File: src/rtl/inst_fetch_if.sv
// Fetch-stage bus bundle: byte-memory read port, decoder length lookup,
// execute redirect and the instruction valid/ready handoff to decode.
interface inst_fetch_if;
  logic [15:0] mem_addr;
  logic        mem_rd;
  logic [7:0]  mem_rdata;
  logic [7:0]  peek_op;
  logic [1:0]  len_in;
  logic        redirect;
  logic [15:0] redirect_pc;
  logic        inst_valid;
  logic        inst_ready;
  logic [7:0]  inst_op;
  logic [7:0]  inst_lo;
  logic [7:0]  inst_hi;
  logic [1:0]  inst_len;
  logic [15:0] inst_pc;

  modport master (
    output mem_addr, mem_rd, peek_op, inst_valid,
           inst_op, inst_lo, inst_hi, inst_len, inst_pc,
    input  mem_rdata, len_in, redirect, redirect_pc, inst_ready
  );

  modport slave (
    input  mem_addr, mem_rd, peek_op, inst_valid,
           inst_op, inst_lo, inst_hi, inst_len, inst_pc,
    output mem_rdata, len_in, redirect, redirect_pc, inst_ready
  );
endinterface

File: src/rtl/inst_fetch.sv
// 6502 fetch stage: reads opcode plus 0-2 operand bytes at the fetch PC and
// hands the assembled instruction to decode; execute may redirect the PC.
module inst_fetch #(
  parameter logic [15:0] RESET_PC = 16'h0000
) (
  input  logic         clk,
  input  logic         rst,
  inst_fetch_if.master bus
);

  typedef enum logic [2:0] {FETCH, CAP_OP, CAP_LO, CAP_HI, HOLD} state_t;

  state_t      r_state;
  state_t      w_next;
  logic [15:0] r_pc;
  logic [15:0] r_inst_pc;
  logic [7:0]  r_op;
  logic [7:0]  r_lo;
  logic [7:0]  r_hi;
  logic [1:0]  r_len;
  logic [1:0]  w_len;
  logic        w_rd;

  // Length 0 from the lookup means a single-byte instruction.
  assign w_len        = (bus.len_in == 2'd0) ? 2'd1 : bus.len_in;
  assign bus.peek_op  = (r_state == CAP_OP) ? bus.mem_rdata : r_op;
  assign bus.mem_rd   = w_rd & ~rst;

  assign bus.inst_op  = r_op;
  assign bus.inst_lo  = r_lo;
  assign bus.inst_hi  = r_hi;
  assign bus.inst_len = r_len;
  assign bus.inst_pc  = r_inst_pc;

  always_ff @(posedge clk) begin
    if (rst) r_state <= FETCH;
    else     r_state <= w_next;
  end

  always_comb begin
    w_next = r_state;
    case (r_state)
      FETCH:   w_next = CAP_OP;
      CAP_OP:  w_next = (w_len == 2'd1) ? HOLD : CAP_LO;
      CAP_LO:  w_next = (r_len == 2'd3) ? CAP_HI : HOLD;
      CAP_HI:  w_next = HOLD;
      HOLD:    w_next = bus.inst_ready ? FETCH : HOLD;
      default: w_next = FETCH;
    endcase
    if (bus.redirect) w_next = FETCH;
  end

  always_comb begin
    w_rd           = 1'b0;
    bus.mem_addr   = r_pc;
    bus.inst_valid = (r_state == HOLD);
    case (r_state)
      FETCH: w_rd = 1'b1;
      CAP_OP: begin
        w_rd         = (w_len != 2'd1);
        bus.mem_addr = r_pc + 16'd1;
      end
      CAP_LO: begin
        w_rd         = (r_len == 2'd3);
        bus.mem_addr = r_pc + 16'd2;
      end
      default: w_rd = 1'b0;
    endcase
  end

  // A redirect wins over the PC advance even when the transfer completes.
  always_ff @(posedge clk) begin
    if (rst) begin
      r_pc      <= RESET_PC;
      r_inst_pc <= 16'h0000;
      r_op      <= 8'h00;
      r_lo      <= 8'h00;
      r_hi      <= 8'h00;
      r_len     <= 2'd0;
    end else begin
      case (r_state)
        CAP_OP: begin
          r_op      <= bus.mem_rdata;
          r_len     <= w_len;
          r_lo      <= 8'h00;
          r_hi      <= 8'h00;
          r_inst_pc <= r_pc;
        end
        CAP_LO:  r_lo <= bus.mem_rdata;
        CAP_HI:  r_hi <= bus.mem_rdata;
        default: ;
      endcase
      if (bus.redirect)
        r_pc <= bus.redirect_pc;
      else if (r_state == HOLD && bus.inst_ready)
        r_pc <= r_pc + {14'd0, r_len};
    end
  end

endmodule

File: src/flat_wrapper.sv
// flat-port wrapper written by rule: the top's interface ports become plain ports
module inst_fetch_flat 
#(
  parameter logic [15:0] RESET_PC = 16'h0000
)
  (clk, rst, bus_mem_addr, bus_mem_rd, bus_peek_op, bus_inst_valid, bus_inst_op, bus_inst_lo, bus_inst_hi, bus_inst_len, bus_inst_pc, bus_mem_rdata, bus_len_in, bus_redirect, bus_redirect_pc, bus_inst_ready);
  inst_fetch_if bus_i ();
  input  logic clk;
  input  logic rst;
  output wire logic [$bits(bus_i.mem_addr)-1:0] bus_mem_addr;
  output wire logic [$bits(bus_i.mem_rd)-1:0] bus_mem_rd;
  output wire logic [$bits(bus_i.peek_op)-1:0] bus_peek_op;
  output wire logic [$bits(bus_i.inst_valid)-1:0] bus_inst_valid;
  output wire logic [$bits(bus_i.inst_op)-1:0] bus_inst_op;
  output wire logic [$bits(bus_i.inst_lo)-1:0] bus_inst_lo;
  output wire logic [$bits(bus_i.inst_hi)-1:0] bus_inst_hi;
  output wire logic [$bits(bus_i.inst_len)-1:0] bus_inst_len;
  output wire logic [$bits(bus_i.inst_pc)-1:0] bus_inst_pc;
  input wire logic [$bits(bus_i.mem_rdata)-1:0] bus_mem_rdata;
  input wire logic [$bits(bus_i.len_in)-1:0] bus_len_in;
  input wire logic [$bits(bus_i.redirect)-1:0] bus_redirect;
  input wire logic [$bits(bus_i.redirect_pc)-1:0] bus_redirect_pc;
  input wire logic [$bits(bus_i.inst_ready)-1:0] bus_inst_ready;
  assign bus_mem_addr = bus_i.mem_addr;
  assign bus_mem_rd = bus_i.mem_rd;
  assign bus_peek_op = bus_i.peek_op;
  assign bus_inst_valid = bus_i.inst_valid;
  assign bus_inst_op = bus_i.inst_op;
  assign bus_inst_lo = bus_i.inst_lo;
  assign bus_inst_hi = bus_i.inst_hi;
  assign bus_inst_len = bus_i.inst_len;
  assign bus_inst_pc = bus_i.inst_pc;
  assign bus_i.mem_rdata = bus_mem_rdata;
  assign bus_i.len_in = bus_len_in;
  assign bus_i.redirect = bus_redirect;
  assign bus_i.redirect_pc = bus_redirect_pc;
  assign bus_i.inst_ready = bus_inst_ready;
  inst_fetch #(.RESET_PC(RESET_PC)) u_core (.clk(clk), .rst(rst), .bus(bus_i));
endmodule
File: config.mk
export PLATFORM = ihp-sg13g2
export DESIGN_NAME = inst_fetch_flat
export DESIGN_NICKNAME = d
export VERILOG_FILES = /design/src/rtl/inst_fetch_if.sv /design/src/rtl/inst_fetch.sv /design/src/flat_wrapper.sv
export SDC_FILE = /design/constraint.sdc
export NUM_CORES = 1
export LEC_CHECK = 0
export ABC_AREA = 1
export BUFFER_PORTS_ARGS = -buffer_cell sg13g2_buf_2
export CORE_MARGIN = 20
export CORE_UTILIZATION = 50
export DETAILED_ROUTE_END_ITERATION = 10
export PLACE_DENSITY = 0.77
export SLEW_MARGIN = 20
export SYNTH_ARGS = -nofsm -noshare
export SYNTH_HDL_FRONTEND = slang
export SYNTH_SLANG_ARGS = --single-unit
export TNS_END_PERCENT = 100
File: constraint.sdc
create_clock -name clk -period 1.55 [get_ports clk]
set_input_delay 0.2325 -clock clk [delete_from_list [all_inputs] [get_ports clk]]
set_output_delay 0.2325 -clock clk [all_outputs]
set_load 0.02 [all_outputs]
# After elaboration in Yosys (flattened, before gate mapping)
# Index checks and enable logic that the tools add are counted.
[classes] n_addsub=3 mul=0 div_mod_pow=0 magnitude_cmp=0 n_eq_ne=7 shifts=0 n_mux=12 bitwise=2 reduce_logical=7
[op_table] cell="16-bit two-way mux" count=2
[op_table] cell="16-bit case mux with 2 select lines" count=1
[op_table] cell="8-bit case mux with 2 select lines" count=2
[op_table] cell="16-bit by 1-bit adder with 16-bit output (second input constant)" count=1
[op_table] cell="16-bit by 2-bit adder with 16-bit output" count=1
[op_table] cell="16-bit by 2-bit adder with 16-bit output (second input constant)" count=1
[op_table] cell="3-bit case mux with 5 select lines" count=1
[op_table] cell="3-bit two-way mux" count=3
[op_table] cell="8-bit two-way mux" count=1
[op_table] cell="3-bit by 2-bit == test with 1-bit output (second input constant)" count=2
[op_table] cell="2-bit nonzero test" count=3
[op_table] cell="3-bit by 1-bit == test with 1-bit output (second input constant)" count=1
[op_table] cell="3-bit == test (second input constant)" count=1
[op_table] cell="3-bit zero test" count=1
[op_table] cell="1-bit case mux with 3 select lines" count=1
[op_table] cell="2-bit by 1-bit == test with 1-bit output (second input constant)" count=1
[op_table] cell="2-bit == test (second input constant)" count=1
[op_table] cell="2-bit zero test" count=1
[op_table] cell="2-bit two-way mux" count=1
[op_table] cell="2-bit by 1-bit != test with 1-bit output (second input constant)" count=1
[op_table] cell="2-bit OR reduction" count=1
[op_table] cell="1-bit bitwise AND" count=1
[op_table] cell="1-bit logical AND" count=1
[op_table] cell="1-bit inverter" count=1
[word_totals] register_bits=61 latchBits=0 ramBits=0 rom_bits=0 input_bits=30 out_inout_bits=68 word_cells=38 mem_count=0

# Depth between registers and ports, before layout
# Gate-level depths: netlist (run 1).
[depth] ltp_word=5 ltp_mapped=10 depth_no_buf=9

# Least setup slack after synthesis (run 1)
# Ideal clock, no wire load.
[synth_path] kind="reg2out" startpoint="register u_core.r_state[0]" endpoint="output bus_mem_addr[15]" t_arrival_ns=1.136 required_ns=1.317 setup_slack_ns=0.181 stages_incl_launch_ff=10 path_buffers=1 path_cell_list="dfrbpq_1 > nand2_2 > nor2_2 > buf_8 > nand2_2 > nand2_2 > nand3_1 > nor2_2 > nand2_1 > xnor2_1"
[synth_between] elab_chain_len=2 word_cells_on_any_way=3 classes_between="2 x eq/ne; 1 x mux"
[synth_lines] element="from (decl)" line_no="inst_fetch.sv:13" source="state_t r_state;"
[synth_lines] element="from (signal assigned)" line_no="inst_fetch.sv:37" source="else r_state <= w_next;"
[synth_lines] element="3-bit by 2-bit == test with 1-bit output / 3-bit by 1-bit == test with 1-bit output (equally long branches)" line_no="inst_fetch.sv:57" source="case (r_state)"
[synth_lines] element="16-bit case mux with 2 select lines *" line_no="inst_fetch.sv:57"
[synth_lines] element="to (decl)" line_no="flat_wrapper.sv:10" source="output wire logic [$bits(bus_i.mem_addr)-1:0] bus_mem_addr;"
# Every way passes the cells marked *; elsewhere a longest branch is shown, timed or not.

# Final worst setup path (run 1)
[layout_path] startpoint="register u_core.r_state[2]" endpoint="output bus_mem_addr[12]"
# The elaborated chain is that of the path after synthesis.

==> summary.md, run 1 <==
| Metric | Value |
|---|---|
| Slew margin rel. | 89.96% |
| Clk Latency, worst-skew pair | 340 ps |
| Global-route wire length before repair | 21070 µm |
| Pin count of the biggest net entering global routing | 17 |
| Remaining antenna violation count after routing | 0 |
| Area grow syn2layout | 37.84% |
| Max VDD drop | 5029 µV |
| CTS tree | done |
| Sequential element share of the synthesized area | 52.87% |
| DRT iter0 DRCs | 185 |
| Final Critical Period | 1641 ps |
| Metal3 global-route usage | 14.34% |
| Layer with the highest usage | Metal2 |
| Fin. max-slew vios | 0 |
| Slew at the pin closest to its max-slew limit | 251.8 ps |
| Placed insts | 541 |
| Cts hold-fix bufs | 0 |
| CP arrival | 1410 ps |
| Worst slack, placed | 107.6 ps |
| DRC viols | 0 |
| Root Driver | buf_4 |
| Initial core utilization | 52.22% |
| Status | complete, but fails checks |
| CP Capture Type | output pin |
| Final nets | 614 |
| Clock slew at reported path FFs | 30 ps |
| Most common cell in the netlist | dfrbpq_1 |
| Synth Instances | 371 |
| Yosys top cell by area | dfrbpq_1 |
| 1st-pass router iterations | 4 |
| Final worst setup slack | -90.99 ps |
| Cell Pwr Density | 499.3 nW/µm² |
| Synth area leaders | dfrbpq_1 53%, a21oi_1 7.1%, o21ai_1 5.8% |
| Post-synth top flop | dfrbpq_1 |
| Cell Rows | 27 |
| CORE AREA | 10830 µm² |
| H-tree levels | 4 |
| Tap cells | 0 |
| GR Metal2 Demand/Resource | 22.33% |
| Fmax | 609.4 MHz |
| WL per Instance | 24.03 µm |
| Routability Congestion | 0.5428 |
| Diode count | 0 |
| Initial antenna violation count | 0 |
| Worst Skew | 8.992 ps |
| Mapped cell area | 5654 µm² |
| Synth Warn # | 1 |
| FF/Latch Area | 2999 µm² |
| Worst path slowest cell | dfrbpq_2 |
| Hold Violations, Final | 0 |
| Vias per inst | 5.431 |
| FF-to-FF path depth | 8 |
| DP Area | 7049 µm² |
| Number of global-route vias before repair | 3220 |
| Avg Inst Size Synth | 15.24 µm² |
| Crit Path Max Fanout | 4 |
| Commonest cells in the netlist | 61 x dfrbpq_1, 44 x a21oi_1, 43 x nor2_1 |
| Die Wd | 146.3 µm |
| Total die area | 21410 µm² |
| Period utilisation layout | 105.9% |
| CP most frequent cell | nand2_2 |
| Cell Chain, Critical Path | inv_4 -> nand2_2 -> nor2_2 -> nand2_2 -> nand2_2 -> nand3_1 -> buf_4 -> nor2b_2 -> nand2_2 -> a22oi_1 -> buf_2 |
| # setup viols final | 16 |
| Yosys top cell area share | 52.87% |
| Ratio of cells with drive above 1 in the final layout | 27.18% |
| Clk buf depth | 2 |
| Pleak | 234.0 nW |
| Yosys reg bits | 61 |
| Hold Crit Depth | 2 |
| CTS Sinks | 61 |
| Max Cap Viol | 0 |
| GRT Total Usage | 8.974% |
| I/O Pins | 98 |
| Hpwl dp | 10910 µm |
| Die H | 146.3 µm |
| CP startpoint kind | register |
| Design area | 7793 µm² |
| Crit path required time | 1320 ps |
| Netlist cell types | 23 |
| Congestion Overflow GR | 0 |
| Failing checks | max-fanout violations, negative setup slack |
| Hold slack | 69.46 ps |
| Metal4 Track Usage GR | 0.2155% |
| DR vias | 3177 |
| HP Class | in -> reg |
| Post-Layout Cell Count | 585 |
| Fill count | 535 |
| CTS Buf Count | 17 |
| Area of the multi-input gates | 2346 µm² |
| RSZ-0062 raised after global routing | yes |
| Max incr delay on CP | 190 ps |
| Routed wire length | 14060 µm |
| IO Port Bufs | 97 |
| Max-fanout violation count | 1 |
| Critical path class | reg -> out |
==> critical path, delay by kind of cell (launching register included) <==
family / cells / cell delay (ps)
compound gates: 1 / 80
simple gates: 7 / 550
buf+inv: 3 / 250
flops: 1 / 190
==> worst paths after layout <==
path	slack (ps)	start	endpoint
max reg2reg	170	u_core.r_state[0]$_SDFF_PP0_	u_core.r_pc[14]$_SDFFE_PP0P_
max	-90	u_core.r_state[2]$_SDFF_PP0_	bus_mem_addr[12]
min	70	rst	u_core.r_pc[3]$_SDFFE_PP0P_
min reg2reg	310	u_core.bus.inst_pc[0]$_SDFFE_PP0P_	u_core.bus.inst_pc[0]$_SDFFE_PP0P_
==> logic make-up after synthesis <==
logic type | share of synthesized area [%]
other cells | 0.1284
flops | 52.87
simple gates | 17.69
compound gates | 18.47
xor+xnor | 4.109
buf+inv | 6.741
==> routing by layer <==
layer   routed length, µm  vias up
Metal1                  -     1654
Metal2               7181     1432
Metal3               6303       91
Metal4                570        0
Metal5                  0        -
==> area by class of cell <==
type,count,area share [%]
clock buffer,17,5.029
sequential,61,38.49
inverter,43,3.213
multi-input combinational,249,30.10
clock inverter,3,0.2095
tie,61,5.681
timing repair buffer,151,17.28
==> where the power goes <==
group	total (mW)	internal, mW	switching (mW)
Sequential	2.26	2.22	0.0373
Combinational	0.396	0.151	0.245
Clock	1.24	0.782	0.454
==> stage by stage <==
step	setup TNS, ps	total power, mW	util (%)
final	-734.4	3.891	71.98
after floorplan	0	2.479	-
after global placement	0	2.631	65.11
after CTS	-490.3	3.890	70.64
after detailed placement	0	2.638	65.11
after global routing	-3024	4.013	71.98
==> cell usage in the layout, fill, tap and decap left out, types with 2 or more instances in the layout <==
master | Yosys | final
buf_2 | 0 | 103
tiehi | 1 | 61
dfrbpq_1 | 61 | 55
buf_1 | 16 | 43
a21oi_1 | 44 | 42
inv_1 | 41 | 39
nor2_1 | 43 | 39
o21ai_1 | 36 | 36
nand2_1 | 40 | 35
a22oi_1 | 28 | 28
buf_8 | 1 | 19
xnor2_1 | 16 | 16
nand3_1 | 15 | 15
nand2_2 | 3 | 8
nand2b_1 | 8 | 8
nor2_2 | 2 | 6
inv_2 | 1 | 6
dfrbpq_2 | 0 | 6
nand4_1 | 4 | 4
nor3_1 | 5 | 3
buf_4 | 0 | 3
nor3_2 | 0 | 2
nor2b_2 | 2 | 2
a21oi_2 | 0 | 2
==> flip-flops by register name, summed over array words and instances, names as in the netlist <==
register,cells
u_core.bus.inst_pc,16
u_core.bus.inst_op,8
u_core.r_state,3
u_core.bus.inst_hi,8
u_core.r_pc,16
u_core.bus.inst_len,2
u_core.bus.inst_lo,8
==> timing repair <==
action	4_1_cts	5_1_grt
resized for setup	22	17
pin swaps	4	14
gates cloned	0	0
setup endpoints to repair	22	28
setup buffers	13	11
Note: power is estimated with default switching activity, not from simulation.
==> run 2, diff against run 1 <==
CELL_PAD_IN_SITES_DETAIL_PLACEMENT = 0   (was default)
CELL_PAD_IN_SITES_GLOBAL_PLACEMENT = 1   (was default)
CORE_UTILIZATION = 41   (was 50)
PLACE_DENSITY = 0.81   (was 0.77)
==> summary.md, run 2 (synthesized netlist as in run 1, its figures left out) <==
| Metric | Value |
|---|---|
| DRT iter0 DRCs | 186 (+0.54%) |
| Final worst setup slack | -87.70 ps (+3.288 ps) |
| Critical path class | reg -> out |
| Hpwl dp | 11310 µm (+3.7%) |
| Most frequent cells in the layout | 104 x buf_2, 61 x tiehi, 60 x buf_1, 59 x dfrbpq_1, 43 x inv_1 |
| Die H | 157.4 µm (+7.6%) |
| Cell Chain, Critical Path | nand3_1 -> nand2_2 -> nand3_1 -> buf_2 -> nor2b_2 -> nand2_1 -> a22oi_1 -> buf_2 |
| CTS Buf Count | 17 (unchanged) |
| Period utilisation layout | 105.7% (-0.21 points) |
| Cell Pwr Density | 491.8 nW/µm² (-1.5%) |
| Remaining antenna violation count after routing | 0 (unchanged) |
| DR vias | 3163 (-0.44%) |
| DP Area | 7085 µm² (+0.51%) |
| Worst path bufs/invs | 2 (-1) |
| I/O Pins | 98 (unchanged) |
| Cts hold-fix bufs | 0 (unchanged) |
| # setup viols final | 9 (-7) |
| Crit path required time | 1320 ps (about the same) |
| Fin. max-slew vios | 0 (unchanged) |
| Design area | 7954 µm² (+2.1%) |
| Clk buf depth | 2 (unchanged) |
| Slew at the pin closest to its max-slew limit | 226.8 ps (-24.96 ps) |
| Clock slew at reported path FFs | 30 ps (about the same) |
| Pleak | 372.9 nW (+59%) |
| Fin Setup TNS | -396.2 ps (+338.2 ps) |
| Max-fanout violation count | 1 (unchanged) |
| RSZ-0062 raised after global routing | yes |
| Ratio of cells with drive above 1 in the final layout | 25.21% (-2.0 points) |
| Routed wire length | 14770 µm (+5.1%) |
| Routability Congestion | 0.5192 (-4.3%) |
| Hold Violations, Final | 0 (unchanged) |
| GRT Total Usage | 8.244% (-0.73 points) |
| IO Port Bufs | 97 (unchanged) |
| Pin count of the biggest net entering global routing | 17 (unchanged) |
| Area grow syn2layout | 40.69% |
| CP Capture Type | output pin |
| Status | complete, but fails checks |
| 1st-pass router iterations | 4 (unchanged) |
| CTS Sinks | 61 (unchanged) |
| CP startpoint kind | register |
| Worst path slowest cell | dfrbpq_1 |
| Initial antenna violation count | 0 (unchanged) |
| Total die area | 24780 µm² (+16%) |
| Vias per inst | 5.245 (-3.4%) |
| CP arrival | 1410 ps (about the same) |
| Cell Rows | 30 (+11%) |
| Max Cap Viol | 0 (unchanged) |
| Number of global-route vias before repair | 3230 (+0.31%) |
| Final nets | 632 (+2.9%) |
| Diode count | 0 (unchanged) |
| Hold slack | 88.31 ps (+18.85 ps) |
| Initial core utilization | 42.57% (-9.7 points) |
| Worst Skew | 7.085 ps (-1.907 ps) |
| Max incr delay on CP | 230 ps (+40 ps) |
| Max VDD drop | 8164 µV (+62%) |
| HP Class | in -> reg |
| Slew margin rel. | 90.95% (+1.0 points) |
| Clk Latency, worst-skew pair | 340 ps (about the same) |
| Congestion Overflow GR | 0 (unchanged) |
| Root Driver | buf_4 |
| Failing checks | max-fanout violations, negative setup slack |
| H-tree levels | 4 (unchanged) |
| Crit Path Max Fanout | 5 (+1) |
| Final Critical Period | 1638 ps (-3.288 ps) |
| Util after Layout | 59.89% (-12 points) |
| Fmax | 610.6 MHz (+0.20%) |
| CP top delay family | simple AND/OR/NAND/NOR gates |
| Global-route wire length before repair | 22030 µm (+4.6%) |
| Commonest non-fill, non-tap cell in the layout | buf_2 |
| Worst slack, placed | 118.2 ps (+10.57 ps) |
| Die Wd | 157.4 µm (+7.6%) |
| CORE AREA | 13280 µm² (+23%) |
| Tap cells | 0 (unchanged) |
| WL per Instance | 24.49 µm (+2.0%) |
| CTS tree | done |
| DRC viols | 0 (unchanged) |
run 2: changes by cell type in the layout (fill, tap and decap cells not counted), sizes merged:
cell and change:
buf +18
run 2: final cells by class:
class / count / area [µm²]
Multi-Input combinational cell: 249 / 2339
Sequential cell: 61 / 2992
Tie cell: 61 / 442.7
Timing Repair Buffer: 169 / 1519
Inverter: 43 / 254.0
Clock buffer: 17 / 391.9
Fill cell: 743 / 5327
Clock inverter: 3 / 16.33
run 2: final timing paths:
check                                           from                                 end  slack, ps  depth (start not counted)
setup / recovery        u_core.r_state[1]$_SDFF_PP0_                    bus_mem_addr[12]        -90                          8
hold / removal                    bus_redirect_pc[5]         u_core.r_pc[5]$_SDFFE_PP0P_         90                          3
setup reg to reg        u_core.r_state[2]$_SDFF_PP0_  u_core.bus.inst_hi[1]$_SDFFE_PP0P_        110                         15
hold reg to reg   u_core.bus.inst_lo[7]$_SDFFE_PP0P_  u_core.bus.inst_lo[7]$_SDFFE_PP0P_        310                          2
run 2: timing repair:
item,in CTS,in global routing
setup endpoints to repair,21,32
resized for setup,18,18
pin swaps,5,9
setup buffers,30,13
run 2: worst reg2reg max path, stage by stage, from the launching register on:
cell,delay [ps]
dfrbpq_2,190
inv_4,30
nand2_2,40
buf_1,80
buf_1,80
buf_1,70
buf_1,70
buf_1,70
buf_1,70
buf_1,70
buf_1,70
buf_1,60
buf_1,80
buf_2,150
a22oi_1,110
nor2_1,60
run 2: stage by stage:
step / power [mW] / cells
floorplan: 2.479 / 431
global placement: 2.640 / 546
detailed placement: 2.644 / 546
CTS: 3.914 / 596
global route: 4.061 / 603
finish: 3.912 / 603
run 2: report_power, final:
| part | switching, mW | internal [mW] |
|---|---|---|
| Combinational | 0.257 | 0.168 |
| Clock | 0.453 | 0.782 |
| Sequential | 0.0322 | 2.22 |
| Total | 0.742 | 3.17 |
run 2: per-layer routing:
layer / vias to the layer above / GRT usage (%) / wire length (µm)
Metal1: 1699 / - / -
Metal2: 1381 / 20.24 / 7659
Metal3: 83 / 13.46 / 6571
Metal4: 0 / 0.03749 / 539
Metal5: - / 0 / 0
==> run 3, diff against run 2 <==
CTS_CLUSTER_SIZE = 5   (was default)
SETUP_SLACK_MARGIN = 0.15   (was default)
==> summary.md, run 3 (synthesized netlist as in run 1, its figures left out) <==
| Metric | Value |
|---|---|
| CP arrival | 1420 ps (about the same) |
| CP endpoint | bus_mem_addr[2] |
| Max-fanout violation count | 1 (unchanged) |
| Congestion Overflow GR | 0 (unchanged) |
| CORE AREA | 13280 µm² (unchanged) |
| Slew margin rel. | 91.08% (+0.13 points) |
| DRT iter0 DRCs | 216 (+16%) |
| Number of global-route vias before repair | 3283 (+1.6%) |
| Tap cells | 0 (unchanged) |
| DR vias | 3270 (+3.4%) |
| 1st-pass router iterations | 4 (unchanged) |
| Hold Violations, Final | 0 (unchanged) |
| Final nets | 652 (+3.2%) |
| Placed insts | 546 (unchanged) |
| Worst reg2reg endpoint | u_core.bus.inst_op[7]$_SDFF_PP0_ |
| Util after Layout | 62.81% (+2.9 points) |
| Fmax | 603.7 MHz (-1.1%) |
| CP Capture Type | output pin |
| IO Port Bufs | 97 (unchanged) |
| Clk pwr share | 31.2% (-0.4 points) |
| Global-route wire length before repair | 22450 µm (+1.9%) |
| Final worst setup slack | -106.5 ps (-18.84 ps) |
| Design area | 8343 µm² (+4.9%) |
| Clk buf depth | 2 (unchanged) |
| Post-Layout Cell Count | 623 (+3.3%) |
| Pin count of the biggest net entering global routing | 17 (unchanged) |
| Routed wire length | 15450 µm (+4.6%) |
| Crit Reg-Reg Startpoint | u_core.r_state[2]$_SDFF_PP0_ |
| Clock slew at reported path FFs | 30 ps (about the same) |
| # setup viols final | 18 (+9) |
| Cell Rows | 30 (unchanged) |
| CP startpoint kind | register |
| Die Wd | 157.4 µm (unchanged) |
| Worst Skew | 6.254 ps (-0.8304 ps) |
| Status | complete, but fails checks |
| Crit path launch | u_core.r_state[2]$_SDFF_PP0_ |
| Most frequent cells in the layout | 113 x buf_2, 63 x buf_1, 61 x tiehi, 59 x dfrbpq_1, 40 x inv_1 |
| RSZ-0062 raised after global routing | yes |
| Fill count | 704 (-5.2%) |
| Crit Path Max Fanout | 4 (-1) |
| Failing checks | max-fanout violations, negative setup slack |
| Hpwl dp | 11310 µm (unchanged) |
| CTS Buf Count | 17 (unchanged) |
| Total Power | 3.967 mW (+1.4%) |
| Vias per inst | 5.249 (about the same) |
| Slew at the pin closest to its max-slew limit | 223.7 ps (-3.183 ps) |
| DRC viols | 0 (unchanged) |
| FF-to-FF path depth | 20 (+5) |
| Root Driver | buf_4 |
| Area of the multi-input gates | 2384 µm² (+1.9%) |
| Final Critical Period | 1657 ps (+18.84 ps) |
| FF/Latch Area | 2992 µm² (unchanged) |
| HP Class | in -> reg |
| Critical path class | reg -> out |
| NetSw | 0.7608 mW (+2.5%) |
| Ratio of cells with drive above 1 in the final layout | 29.21% (+4.0 points) |
| Max VDD drop | 8146 µV (-0.22%) |
| Switching Share | 19.18% (+0.21 points) |
| Fin. max-slew vios | 0 (unchanged) |
| Worst R2R Setup Slack | -10 ps (-120 ps) |
| Pleak | 360.7 nW (-3.3%) |
| CTS tree | done |
| Initial core utilization | 42.57% (unchanged) |
| WL per Instance | 24.80 µm (+1.2%) |
| Area grow syn2layout | 47.56% |
| Routability Congestion | 0.5192 (unchanged) |
| Reg power frac | 56.8% (-0.8 points) |
| Die H | 157.4 µm (unchanged) |
| Remaining antenna violation count after routing | 0 (unchanged) |
| Initial antenna violation count | 0 (unchanged) |
| CTS Sinks | 61 (unchanged) |
| Total die area | 24780 µm² (unchanged) |
| Cell Pwr Density | 475.5 nW/µm² (-3.3%) |
| Comb power frac | 12.0% (+1.1 points) |
| Commonest non-fill, non-tap cell in the layout | buf_2 |
| GRT Total Usage | 8.420% (+0.18 points) |
| Period utilisation layout | 106.9% (+1.2 points) |
| Internal | 3.206 mW (+1.1%) |
| Diode count | 0 (unchanged) |
| I/O Pins | 98 (unchanged) |
| Max Cap Viol | 0 (unchanged) |
| Clk Latency, worst-skew pair | 330 ps (about the same) |
| DP Area | 7085 µm² (unchanged) |
| H-tree levels | 4 (unchanged) |
| Crit path required time | 1320 ps (about the same) |
-- run 3: area by class of cell --
cell class	instances	area share (%)
inverters	43	3.349
tie cells	61	5.307
clock buffers	17	4.698
flip-flops and latches	61	35.86
clock inverters	3	0.1957
multi-input cells	249	28.58
repair buffers	189	22.01
-- run 3: worst min path at each step --
stage	depth (start not counted)	slack (ps)	start	endpoint
4_1_cts	2	70	rst	u_core.bus.inst_pc[0]$_SDFFE_PP0P_
3_5_place_dp	2	310	u_core.bus.inst_pc[0]$_SDFFE_PP0P_	u_core.bus.inst_pc[0]$_SDFFE_PP0P_
6_report	3	90	bus_redirect_pc[5]	u_core.r_pc[5]$_SDFFE_PP0P_
5_1_grt	2	60	rst	u_core.bus.inst_pc[0]$_SDFFE_PP0P_
3_3_place_gp	2	300	u_core.bus.inst_lo[3]$_SDFFE_PP0P_	u_core.bus.inst_lo[3]$_SDFFE_PP0P_
2_1_floorplan	2	300	u_core.r_pc[13]$_SDFFE_PP0P_	u_core.bus.inst_pc[13]$_SDFFE_PP0P_
-- run 3: stage by stage --
step | worst slack (ps) | setup TNS, ps | hold WS (ps)
after floorplan | 181.4 | 0 | 301.3
after global placement | 103.8 | 0 | 301.2
after detailed placement | 118.2 | 0 | 305.2
after CTS | -100.2 | -502.0 | 71.59
after global routing | -243.1 | -4509 | 61.59
final | -106.5 | -774.1 | 92.39
-- run 3: power by group through the flow --
| stage | clock network [mW] | registers (mW) | logic [mW] |
|---|---|---|---|
| floorplan | 0 | 2.29 | 0.186 |
| global placement | 0 | 2.27 | 0.372 |
| detailed placement | 0 | 2.27 | 0.374 |
| CTS | 1.26 | 2.25 | 0.416 |
| global route | 1.34 | 2.26 | 0.527 |
| finish | 1.24 | 2.25 | 0.478 |
-- run 3: routing by layer --
| layer | part of all wire, % | global-route usage [%] | vias up | wire (µm) |
|---|---|---|---|---|
| Metal5 | 0.19 | 0 | - | 30 |
| Metal1 | - | - | 1745 | - |
| Metal2 | 51 | 20.94 | 1420 | 7914 |
| Metal4 | 5.1 | 0 | 3 | 793 |
| Metal3 | 43 | 13.58 | 102 | 6711 |
-- run 3: what timing repair did --
item                                   CTS  global route
gates resized for setup                 24            54
hold buffers                             0             0
pin swaps                                9            16
endpoints found under the hold margin    0             0
setup buffers                           41            16
setup endpoints to repair               23            52
-- run 3: critical path: stages (launching register included) --
cell      delay, ps
dfrbpq_2        190
inv_4            30
nand2_2          60
nor2_2           80
nand2_2          60
buf_1            80
buf_2            80
buf_1            70
buf_1            70
buf_2            80
nand2_2          30
o21ai_1          50
a22oi_1          90
buf_2           120
